**config.mk**
```make
export PLATFORM = ihp-sg13g2
export DESIGN_NAME = multi_mod_ctr
export DESIGN_NICKNAME = d
export VERILOG_FILES = /design/src/rtl/multi_mod_ctr_pkg.sv /design/src/rtl/mod_ctr_chan.sv /design/src/rtl/multi_mod_ctr.sv
export SDC_FILE = /design/constraint.sdc
export NUM_CORES = 1
export LEC_CHECK = 0
export ABC_AREA = 1
export BUFFER_PORTS_ARGS = -buffer_cell sg13g2_buf_2
export CAP_MARGIN = 20
export CORE_MARGIN = 22
export CORE_UTILIZATION = 45
export CTS_BUF_LIST = sg13g2_buf_4 sg13g2_buf_8
export DETAILED_ROUTE_END_ITERATION = 6
export GPL_ROUTABILITY_DRIVEN = 0
export HOLD_SLACK_MARGIN = 0.05
export PLACE_DENSITY = 0.67
export SLEW_MARGIN = 10
export SYNTH_ARGS = -nofsm -noshare
export SYNTH_HDL_FRONTEND = slang
export SYNTH_SLANG_ARGS = --single-unit
```
**constraint.sdc**
```tcl
create_clock -name clk -period 1.54 [get_ports clk]
set_clock_uncertainty 0.15 [all_clocks]
set_input_delay 0.231 -clock clk [delete_from_list [all_inputs] [get_ports clk]]
set_output_delay 0.231 -clock clk [all_outputs]
set_load 0.02 [all_outputs]
```
**src/rtl/multi_mod_ctr_pkg.sv**
```systemverilog
// rtl/multi_mod_ctr_pkg.sv - shared types and helpers for the multi-channel modulus counter bank
package multi_mod_ctr_pkg;

  // Widest counter/limit supported; helpers operate at this width and callers truncate.
  localparam int MAX_W = 16;

  typedef enum logic [1:0] {
    OP_HOLD,
    OP_LOAD,
    OP_INC,
    OP_DEC
  } ctr_op_e;

  // Width of the channel-select field; a single-channel bank still gets one bit.
  function automatic int sel_w(input int n);
    return (n > 1) ? $clog2(n) : 1;
  endfunction

  // Unsigned min(val, lim).
  function automatic logic [MAX_W-1:0] clamp(input logic [MAX_W-1:0] val,
                                             input logic [MAX_W-1:0] lim);
    return (val > lim) ? lim : val;
  endfunction

endpackage

```
**src/rtl/mod_ctr_chan.sv**
```systemverilog
// rtl/mod_ctr_chan.sv - one counter channel: limit register, priority decode, bound compare, event register
module mod_ctr_chan
  import multi_mod_ctr_pkg::*;
#(
  parameter int W   = 3,
  parameter int L   = 2**W - 1,
  parameter int SAT = 0
) (
  input  logic         clk,
  input  logic         reset,
  input  logic         inc,
  input  logic         dec,
  input  logic         casc_inc,
  input  logic         casc_dec,
  input  logic         load,
  input  logic [W-1:0] load_val,
  input  logic         lim_we,
  input  logic [W-1:0] lim_val,
  output logic [W-1:0] cnt,
  output logic         evt,
  output logic         at_max,
  output logic         at_zero,
  output logic         carry,
  output logic         borrow
);

  logic [W-1:0] cnt_q, cnt_d;
  logic [W-1:0] lim_q, lim_d;
  logic         evt_q, evt_d;
  logic [W-1:0] eff_lim;
  logic         inc_eff, dec_eff;
  ctr_op_e      op;

  // A cascaded carry/borrow merges with the external request so both together count once.
  assign inc_eff = inc | casc_inc;
  assign dec_eff = dec | casc_dec;

  // Priority decode, bound checks against the old limit, then clamp to a newly written limit.
  always_comb begin
    op      = OP_HOLD;
    cnt_d   = cnt_q;
    evt_d   = 1'b0;
    carry   = 1'b0;
    borrow  = 1'b0;
    eff_lim = lim_we ? lim_val : lim_q;
    lim_d   = lim_we ? lim_val : lim_q;

    if (load)                   op = OP_LOAD;
    else if (inc_eff && dec_eff) op = OP_HOLD;
    else if (inc_eff)           op = OP_INC;
    else if (dec_eff)           op = OP_DEC;

    case (op)
      OP_LOAD: cnt_d = W'(clamp(MAX_W'(load_val), MAX_W'(eff_lim)));
      OP_INC: begin
        if (cnt_q == lim_q) begin
          evt_d = 1'b1;
          if (SAT == 0) begin
            cnt_d = '0;
            carry = 1'b1;
          end
        end else begin
          cnt_d = cnt_q + W'(1);
        end
      end
      OP_DEC: begin
        if (cnt_q == '0) begin
          evt_d = 1'b1;
          if (SAT == 0) begin
            cnt_d  = lim_q;
            borrow = 1'b1;
          end
        end else begin
          cnt_d = cnt_q - W'(1);
        end
      end
      default: cnt_d = cnt_q;
    endcase

    // Shrinking the limit below the freshly computed count pulls the count down, silently.
    if (lim_we && (cnt_d > lim_val)) cnt_d = lim_val;
  end

  // Count, limit and event registers with synchronous reset.
  always_ff @(posedge clk) begin
    if (reset) begin
      cnt_q <= '0;
      lim_q <= W'(L);
      evt_q <= 1'b0;
    end else begin
      cnt_q <= cnt_d;
      lim_q <= lim_d;
      evt_q <= evt_d;
    end
  end

  assign cnt     = cnt_q;
  assign evt     = evt_q;
  assign at_max  = (cnt_q == lim_q);
  assign at_zero = (cnt_q == '0);

endmodule

```
**src/rtl/multi_mod_ctr.sv**
```systemverilog
// rtl/multi_mod_ctr.sv - N-channel up/down modulus counter bank; MULTI_MOD_CTR_CASCADE_EN chains carry/borrow between channels
module multi_mod_ctr
  import multi_mod_ctr_pkg::*;
#(
  parameter int W   = 3,
  parameter int N   = 4,
  parameter int L   = 2**W - 1,
  parameter int SAT = 0,
  localparam int SW = sel_w(N)
) (
  input  logic           clk,
  input  logic           reset,
  input  logic [N-1:0]   inc,
  input  logic [N-1:0]   dec,
  input  logic [N-1:0]   load,
  input  logic [N*W-1:0] load_val,
  input  logic           lim_we,
  input  logic [SW-1:0]  lim_sel,
  input  logic [W-1:0]   lim_val,
  output logic [N*W-1:0] cnt,
  output logic [N-1:0]   evt,
  output logic [N-1:0]   at_max,
  output logic [N-1:0]   at_zero
);

  logic [N-1:0] carry;
  logic [N-1:0] borrow;
  logic [N-1:0] casc_inc;
  logic [N-1:0] casc_dec;
  logic [N-1:0] lim_we_ch;

  for (genvar i = 0; i < N; i++) begin : g_ch
    // A select value at or beyond N matches no channel, so the write is dropped.
    assign lim_we_ch[i] = lim_we && (lim_sel == SW'(i));

`ifdef MULTI_MOD_CTR_CASCADE_EN
    if (i == 0) begin : g_head
      assign casc_inc[i] = 1'b0;
      assign casc_dec[i] = 1'b0;
    end else begin : g_link
      assign casc_inc[i] = carry[i-1];
      assign casc_dec[i] = borrow[i-1];
    end
`else
    assign casc_inc[i] = 1'b0;
    assign casc_dec[i] = 1'b0;
`endif

    mod_ctr_chan #(
      .W  (W),
      .L  (L),
      .SAT(SAT)
    ) u_chan (
      .clk     (clk),
      .reset   (reset),
      .inc     (inc[i]),
      .dec     (dec[i]),
      .casc_inc(casc_inc[i]),
      .casc_dec(casc_dec[i]),
      .load    (load[i]),
      .load_val(load_val[i*W +: W]),
      .lim_we  (lim_we_ch[i]),
      .lim_val (lim_val),
      .cnt     (cnt[i*W +: W]),
      .evt     (evt[i]),
      .at_max  (at_max[i]),
      .at_zero (at_zero[i]),
      .carry   (carry[i]),
      .borrow  (borrow[i])
    );
  end

  // The last channel's carry/borrow (and all of them without cascading) go nowhere.
  logic unused_casc;
  assign unused_casc = ^{carry, borrow};

endmodule

```
; ---- Word level (Yosys, flattened, before mapping)
; Index checks and enable logic that the tools add are counted.
[totals]
ff_bits = 28
inputBits = 32
output_inout_bits = 24
word_cells = 116
[op_classes]
n_addsub = 8
order_cmp = 8
n_eq_ne = 19
mux = 52
n_reduce_logical = 17
[op_table]
columns = cell, count
row1 = 3-bit two-way mux, 20
row2 = 3-bit case mux with 3 select lines, 4
row3 = 2-bit two-way mux, 16
row4 = 3-bit > comparator, 8
row5 = 2-bit == test (second input constant), 10
row6 = 3-bit by 1-bit adder with 3-bit output (second input constant), 4
row7 = 3-bit == test, 4
row8 = 1-bit logical AND, 12
row9 = 3-bit logical NOT, 4
row10 = 3-bit by 1-bit subtractor with 3-bit output (second input constant), 4
row11 = 2-bit by 1-bit == test with 1-bit output (second input constant), 5
row12 = 1-bit two-way mux, 8
row13 = 1-bit case mux with 2 select lines, 4
row14 = 2-bit logical NOT, 1

; ---- Depth between registers and ports, before layout
; Gate-level depths: netlist of run 1.
[logic_depth]
word_depth = 9
depth_mapped = 18
depth_no_buf = 18

; ---- By module
; A second synthesis of run 1 with hierarchy kept.
[hier_totals]
cells_unflattened = 465
hier_area_um2 = 5239.8
[by_module_without_submodules]
columns = mod, n_inst, cells_each, area_each_um2, seq_area_each_um2
row1 = mod_ctr_chan, 4, 114, 1288.2, 342.9
row2 = multi_mod_ctr, 1, 9, 87.1, 0.0

; ---- Least setup slack after synthesis of run 1
; Ideal clock, no wire load.
[synth_timing]
path_type = input port to flip-flop
from = input lim_sel[1]
to = register g_ch[0].u_chan.cnt_q[0]
setup_time_ps = 120
arrival_ps = 1180
required_ps = 1270
slack_ps = 89
cell_stages = 15
path_buffers = 0
cell_sequence = nor3_2 nand2_2 nand2_2 nor2_2 nor2_2 nand2_2 nand2_2 nand2_1 nand3_1 nand2_2 nand2b_2 nand3_1 nand3_1 nand2_1 nor2_1
[synth_between]
elab_chain_cells = 9
[synth_lines]
columns = item, line
row1 = start: declaration, multi_mod_ctr.sv:18  ; input logic [SW-1:0] lim_sel,
row2 = 2-bit logical NOT *, multi_mod_ctr.sv:34  ; assign lim_we_ch[i] = lim_we && (lim_sel == SW'(i));
row3 = 1-bit logical AND *, multi_mod_ctr.sv:34
row4 = 3-bit two-way mux, mod_ctr_chan.sv:45  ; eff_lim = lim_we ? lim_val : lim_q;
row5 = 3-bit > comparator, multi_mod_ctr_pkg.sv:22  ; return (val > lim) ? lim : val;
row6 = 3-bit two-way mux, multi_mod_ctr_pkg.sv:22
row7 = 3-bit case mux with 3 select lines, mod_ctr_chan.sv:53  ; case (op)
row8 = 3-bit > comparator, mod_ctr_chan.sv:81  ; if (lim_we && (cnt_d > lim_val)) cnt_d = lim_val;
row9 = 1-bit logical AND, mod_ctr_chan.sv:81
row10 = 3-bit two-way mux *, mod_ctr_chan.sv:81
row11 = end signal: assignment, mod_ctr_chan.sv:91  ; cnt_q <= cnt_d;
row12 = end: declaration, mod_ctr_chan.sv:27  ; logic [W-1:0] cnt_q, cnt_d;
; Mark *: on every way between the ends. The rest lies on a longest branch, timed or not.
; A chain may end at the register's enable or synchronous reset.

; ---- Worst setup path in the final report of run 1
[layout_timing]
from = input lim_we
to = register g_ch[1].u_chan.cnt_q[1]
[layout_between]
elab_chain_cells = 8
[layout_lines]
columns = item, line
row1 = start: declaration, multi_mod_ctr.sv:17  ; input logic lim_we,
row2 = 1-bit logical AND *, multi_mod_ctr.sv:34
row3 = 3-bit two-way mux, mod_ctr_chan.sv:45
row4 = 3-bit > comparator, multi_mod_ctr_pkg.sv:22
row5 = 3-bit two-way mux, multi_mod_ctr_pkg.sv:22
row6 = 3-bit case mux with 3 select lines, mod_ctr_chan.sv:53
row7 = 3-bit > comparator, mod_ctr_chan.sv:81
row8 = 1-bit logical AND, mod_ctr_chan.sv:81
row9 = 3-bit two-way mux *, mod_ctr_chan.sv:81
row10 = end signal: assignment, mod_ctr_chan.sv:91
row11 = end: declaration, mod_ctr_chan.sv:27
; Marks and branches as above.

==> results of run 1 <==
## repair_timing
item                                    CTS  global route
endpoints found under the setup margin    8            11
pin swaps                                 4            30
setup buffers                             3            26
resized for setup                         6            75
hold buffers                              0             0
hold endpoints to repair                  0             0
## power by group through the flow
stage	clock network [uW]	logic (uW)	registers, uW
after global routing	310	676	1050
final	274	616	1050
after detailed placement	0	530	1050
after CTS	288	540	1040
after global placement	0	520	1050
after floorplan	0	315	1060
## placed cells by master, fill, tap and decap left out
master	netlist	layout
a21oi_1	30	19
a21oi_2	1	12
a221oi_1	4	4
a22oi_1	8	8
and2_1	5	3
and2_2	0	2
buf_1	14	106
buf_2	0	55
buf_4	0	11
dfrbpq_1	28	13
dfrbpq_2	0	15
inv_1	59	57
inv_2	4	6
nand2_1	108	75
nand2_2	21	54
nand2b_1	11	11
nand2b_2	3	3
nand3_1	47	47
nand3b_1	2	2
nand4_1	1	1
nor2_1	28	18
nor2_2	7	17
nor2b_1	5	2
nor2b_2	1	4
nor3_1	7	6
nor3_2	3	4
o21ai_1	7	7
or2_1	2	2
tiehi	1	28
xnor2_1	16	16
## stage by stage
stage,util,TNS (ns)
2_1_floorplan,-,0
3_3_place_gp,0.5872,-1.795
3_5_place_dp,0.5872,-2.125
4_1_cts,0.5991,0
5_1_grt,0.6450,-0.6332
6_report,0.6450,-0.03234
## cell families (layout without fill, tap and decap cells)
group | Yosys count | after routing | share of synthesized area
buffers and inverters | 79 | 235 | 0.1036
and+or+nand+nor | 251 | 251 | 0.4509
DFF | 28 | 28 | 0.2901
xor gates and xnor gates | 16 | 16 | 0.04912
other | 1 | 28 | 0.001535
AOI/OAI and AO/OA | 50 | 50 | 0.1047
## worst min-delay path: stages
cell and delay [ns]:
buf_2 0.09, nand2_2 0.05, nand3_1 0.07
## layer usage
layer   part of all wire  track usage
Metal5                 0            0
Metal4             0.022    0.0002157
Metal3              0.43       0.1048
Metal2              0.54       0.1604
## path summary, 6_finish.rpt
| kind | start | to | slack, ns |
|---|---|---|---|
| worst max-delay path | lim_we | g_ch[1].u_chan.cnt[1] | -0.02 |
| worst min register to register | g_ch[0].u_chan.lim_q[0] | g_ch[0].u_chan.lim_q[0] | 0.26 |
| worst max register to register | g_ch[1].u_chan.cnt[0] | g_ch[1].u_chan.cnt[1] | 0.01 |
| worst min-delay path | lim_val[0] | g_ch[0].u_chan.lim_q[0] | 0.13 |
## cell type report
class,count,area (um^2),share of cell area
Sequential cell,28,1399,0.2158
Clock buffer,5,72.58,0.01120
Multi-Input combinational cell,317,3097,0.4779
Tie cell,28,203.2,0.03135
Inverter,63,353.8,0.05459
Timing Repair Buffer,167,1355,0.2091
## registers in the layout (all words and copies together) (netlist names)
name and flops:
g_ch.u_chan.evt 4, g_ch.u_chan.cnt 12, g_ch.u_chan.lim_q 12
==> results.sh, run 1 <==
export IMPL_outcome="finished with violations"
export IMPL_arrival_ns=1.48
export IMPL_metal3WireLength_mm=4.809
export IMPL_critical_path_cell_count=17
export IMPL_dieArea_um2=21460
export IMPL_setup_viol=2
export IMPL_violations="setup timing"
export IMPL_antenna_found_initial=0
export IMPL_drive_above_1_share=0.3010
export IMPL_ios=56
export IMPL_drc=0
export IMPL_synth_warnings=1
export IMPL_setup_ws_ns=-0.01820
export IMPL_wl_metal4_um=246
export IMPL_finalCritPeriodShare=1.012
export IMPL_ctsLongestPathBuffers=2
export IMPL_yosysSeqAreaShare=0.2901
export IMPL_max_stage_delay_ns=0.16
export IMPL_syn_inst=425
export IMPL_num_rows=26
export IMPL_leakage_uw=0.2498
export IMPL_worst_path_max_fanout=7
export IMPL_grt_overflow_total=0
export IMPL_hold_violations=0
export IMPL_p_clk_frac=0.142
export IMPL_slew_headroom=0.9122
export IMPL_ys_ff_latch=28
export IMPL_n_fill_cell=593
export IMPL_via_per_inst=5.021
export IMPL_p_sw_uw=536.1
export IMPL_wl_per_cell_um=18.27
export IMPL_hold_path_class="in2reg"
export IMPL_avgSynthCellArea_um2=11.13
export IMPL_period_minus_slack_ns=1.558
export IMPL_post_synth_top_area_cell="dfrbpq_1"
export IMPL_worstMarginPinSlew_ns=0.2202
export IMPL_ys_flop_type="dfrbpq_1"
export IMPL_maxCapViolCount=0
export IMPL_nWellTaps=0
export IMPL_cts_tree="built"
export IMPL_clk_latency_ns=0.19
export IMPL_start_util=0.4706
export IMPL_hold_path_cell_count=3
export IMPL_cts_sinks=28
export IMPL_hpwlAfterDp_mm=8.691
export IMPL_root_buffer="buf_4"
export IMPL_fin_nets=642
export IMPL_ant_nets=0
export IMPL_dieHeight_um=146.5
export IMPL_max_freq_ghz=0.6418
export IMPL_htree_levels=2
export IMPL_numCtsBuffers=5
export IMPL_synth_cell_types=28
export IMPL_crit_chain="buf_4 > nand2_2 > nor2_2 > nand2_2 > nand3_1 > nand2_1 > nand2_2 > nand2_2 > nand2_2 > nand2_2 > nand2_2 > nand2b_2 > nand2_1 > nand3_1 > nand2_1 > nand2_1 > a21oi_1"
export IMPL_grt_pass1_vias=2824
export IMPL_ys_top_cells_by_count="nand2_1 (108), inv_1 (59), nand3_1 (47), a21oi_1 (30)"
export IMPL_vias=3053
export IMPL_intPower_uw=1399
export IMPL_drtPass1Iterations=4
export IMPL_critPathLaunchType="input port"
export IMPL_cp_slowest_cell="nand3_1"
export IMPL_syn_area_um2=4728
export IMPL_power_uw=1936
export IMPL_cp_num_buf_inv=1
export IMPL_combPwrFrac=0.318
export IMPL_antenna_cells=0
export IMPL_grt_max_degree=9
export IMPL_switching_share=0.2770
export IMPL_path_clk_slew_ns=0.05
export IMPL_crit_path_end_kind="flop"
export IMPL_metal2_length_mm=6.052
export IMPL_drtIter0Drc=141
export IMPL_fin_hold_ws_ns=0.1348
export IMPL_drv_slew=0
export IMPL_syn2layout_area_growth_pct=37.07
export IMPL_final_area_um2=6481
export IMPL_p_seq_frac=0.540
export IMPL_grt_setup_unrepaired="yes"
export IMPL_cp_top_family="simple AND/OR/NAND/NOR gates"
export IMPL_place_area_um2=5900
export IMPL_grt_pass1_wl_mm=16.39
export IMPL_die_width_um=146.5
export IMPL_grt_usage=0.06473
export IMPL_synth_most_common_cell="nand2_1"
export IMPL_powerDensity_nw_per_um2=298.7
export IMPL_cp_common_cell="nand2_2"
export IMPL_required_ns=1.46
export IMPL_peakVddDrop_mv=4.140
export IMPL_place_worst_setup_slack_ns=-0.2341
export IMPL_worstRegToRegCells=10
export IMPL_worstSetupPathType="in2reg"
export IMPL_fin_cells=608
export IMPL_core_area_um2=10050
export IMPL_drv_fanout=0
export IMPL_wirelength_mm=11.11
export IMPL_yosysTopAreaCellShare=0.2901
export IMPL_dp_cells=575
export IMPL_io_buffers=55
export IMPL_ys_top_cells_by_area="dfrbpq_1 (29%), nand2_1 (17%), nand3_1 (9.0%), inv_1 (6.8%), a21oi_1 (5.8%)"
Power figures use the tool's default switching activity.
==> run 2, diff against run 1 <==
- PLACE_DENSITY: 0.67 -> 0.69
- clock period: 1.54 -> 1.6 ns (I/O delays scaled with it)
==> run 2 against run 1 <==
Effect of this change: the flow now finishes without violations; utilization decreased by 2.7 points; worst hold slack improved by 0.012 ns; first-iteration DRC count increased by 45%; count of clock-buffer cells in the layout unchanged; critical endpoint is now g_ch[0].u_chan.cnt[1]; highest routed layer unchanged.
==> results.sh, run 2 (synthesis results as in run 1) <==
export IMPL_syn2layout_area_growth_pct=31.27
export IMPL_outcome="completed"
export IMPL_numCtsBuffers=5
export IMPL_grt_usage=0.06492
export IMPL_setup_ws_ns=0.06371
export IMPL_maxCapViolCount=0
export IMPL_fin_util=0.6177
export IMPL_clk_latency_ns=0.20
export IMPL_cts_tree="built"
export IMPL_antenna_found_initial=0
export IMPL_finalCritPeriodShare=0.9602
export IMPL_grt_setup_unrepaired="yes"
export IMPL_nWellTaps=0
export IMPL_final_cell_mix="nand2_1 (102), buf_1 (75), buf_2 (56), inv_1 (55), nand3_1 (47)"
export IMPL_core_area_um2=10050
export IMPL_finalSetupTns_ns=0
export IMPL_place_worst_setup_slack_ns=-0.2056
export IMPL_drtIter0Drc=205
export IMPL_grt_pass1_wl_mm=16.42
export IMPL_setup_viol=0
export IMPL_holdBufCountCts=0
export IMPL_hpwlAfterDp_mm=8.567
export IMPL_path_clk_slew_ns=0.05
export IMPL_required_ns=1.53
export IMPL_ios=56
export IMPL_wl_per_cell_um=18.47
export IMPL_drive_above_1_share=0.2466
export IMPL_io_buffers=55
export IMPL_ant_nets=0
export IMPL_leakage_uw=0.2648
export IMPL_arrival_ns=1.47
export IMPL_drc=0
export IMPL_dp_cells=554
export IMPL_slew_headroom=0.9128
export IMPL_grt_overflow_total=0
export IMPL_hold_path_class="in2reg"
export IMPL_start_util=0.4706
export IMPL_drtPass1Iterations=4
export IMPL_via_per_inst=5.098
export IMPL_grt_max_degree=9
export IMPL_dieHeight_um=146.5
export IMPL_antenna_cells=0
export IMPL_fin_cells=580
export IMPL_ctsLongestPathBuffers=2
export IMPL_drv_fanout=0
export IMPL_worstSetupPathType="reg2reg"
export IMPL_final_common_cell="nand2_1"
export IMPL_dieArea_um2=21460
export IMPL_max_freq_ghz=0.6509
export IMPL_vias=2957
export IMPL_grt_pass1_vias=2834
export IMPL_drv_slew=0
export IMPL_period_minus_slack_ns=1.536
export IMPL_wirelength_mm=10.71
export IMPL_htree_levels=2
export IMPL_n_fill_cell=607
export IMPL_worst_path_max_fanout=4
export IMPL_fin_nets=614
export IMPL_crit_path_end_kind="flop"
export IMPL_root_buffer="buf_4"
export IMPL_peakVddDrop_mv=6.744
export IMPL_num_rows=26
export IMPL_die_width_um=146.5
export IMPL_cts_sinks=28
export IMPL_critPathLaunchType="flop"
export IMPL_worstMarginPinSlew_ns=0.2187
export IMPL_hold_violations=0
export IMPL_powerDensity_nw_per_um2=294.8
[run 2: changes by cell type in the layout (fill, tap and decap cells not counted), moves of 3 or more]
cell,change
nor2_1,+4
a21oi_2,-10
nand2_1,+27
nor2b_2,-3
a21oi_1,+10
nand2_2,-27
nor2b_1,+3
nor2_2,-4
buf_1,-31
[run 2: critical path: stages, from the launching register on]
cell and delay, ns:
dfrbpq_2 0.22, xnor2_1 0.10, nand3_1 0.11, inv_2 0.07
nor2_1 0.06, a221oi_1 0.19, nand2_2 0.10, nand2b_2 0.04
nand3_1 0.12, buf_4 0.12, nand3_1 0.04, nand2_1 0.05
nor2_1 0.06
[run 2: cell type report]
class                      instances  area, um^2  area share
multi-input combinational        317        2921      0.4706
sequential                        28        1399      0.2254
timing repair buffer             139        1239      0.1997
inverter                          63       372.0     0.05992
tie                               28       203.2     0.03274
clock buffer                       5       72.58     0.01169
[run 2: per-stage QoR]
stage / instance area (um^2) / hold WS [ns] / power [uW]
finish: 6207 / 0.1472 / 1830
global route: 6207 / 0.1430 / 1932
detailed placement: 5752 / 0.2359 / 1506
floorplan: 4924 / 0.1756 / 1324
CTS: 5853 / 0.1358 / 1784
global placement: 5752 / 0.2410 / 1496
[run 2: power by group]
part / switching [uW] / internal, uW
Sequential: 34.0 / 973
Clock: 151 / 116
Combinational: 311 / 244
[run 2: per-layer routing]
metal,vias up,routed length (um),global-route usage
Metal1,1644,-,-
Metal2,1245,5727,0.1633
Metal3,68,4581,0.1030
Metal4,0,402,0.0006470
Metal5,-,0,0
[run 2: final timing paths]
path / from / endpoint / slack [ns] / depth (start not counted)
min: reset / g_ch[1].u_chan.lim_q[0] / 0.15 / 3
max reg2reg: g_ch[0].u_chan.cnt[1] / g_ch[0].u_chan.cnt[1] / 0.06 / 12
max: g_ch[0].u_chan.cnt[1] / g_ch[0].u_chan.cnt[1] / 0.06 / 12
min reg2reg: g_ch[3].u_chan.lim_q[0] / g_ch[3].u_chan.lim_q[0] / 0.25 / 2
[run 2: timing repair]
action,in CTS,in global routing
resized for setup,0,46
pin swaps,1,22
endpoints found under the setup margin,4,10
endpoints found under the hold margin,0,0
setup buffers,2,19
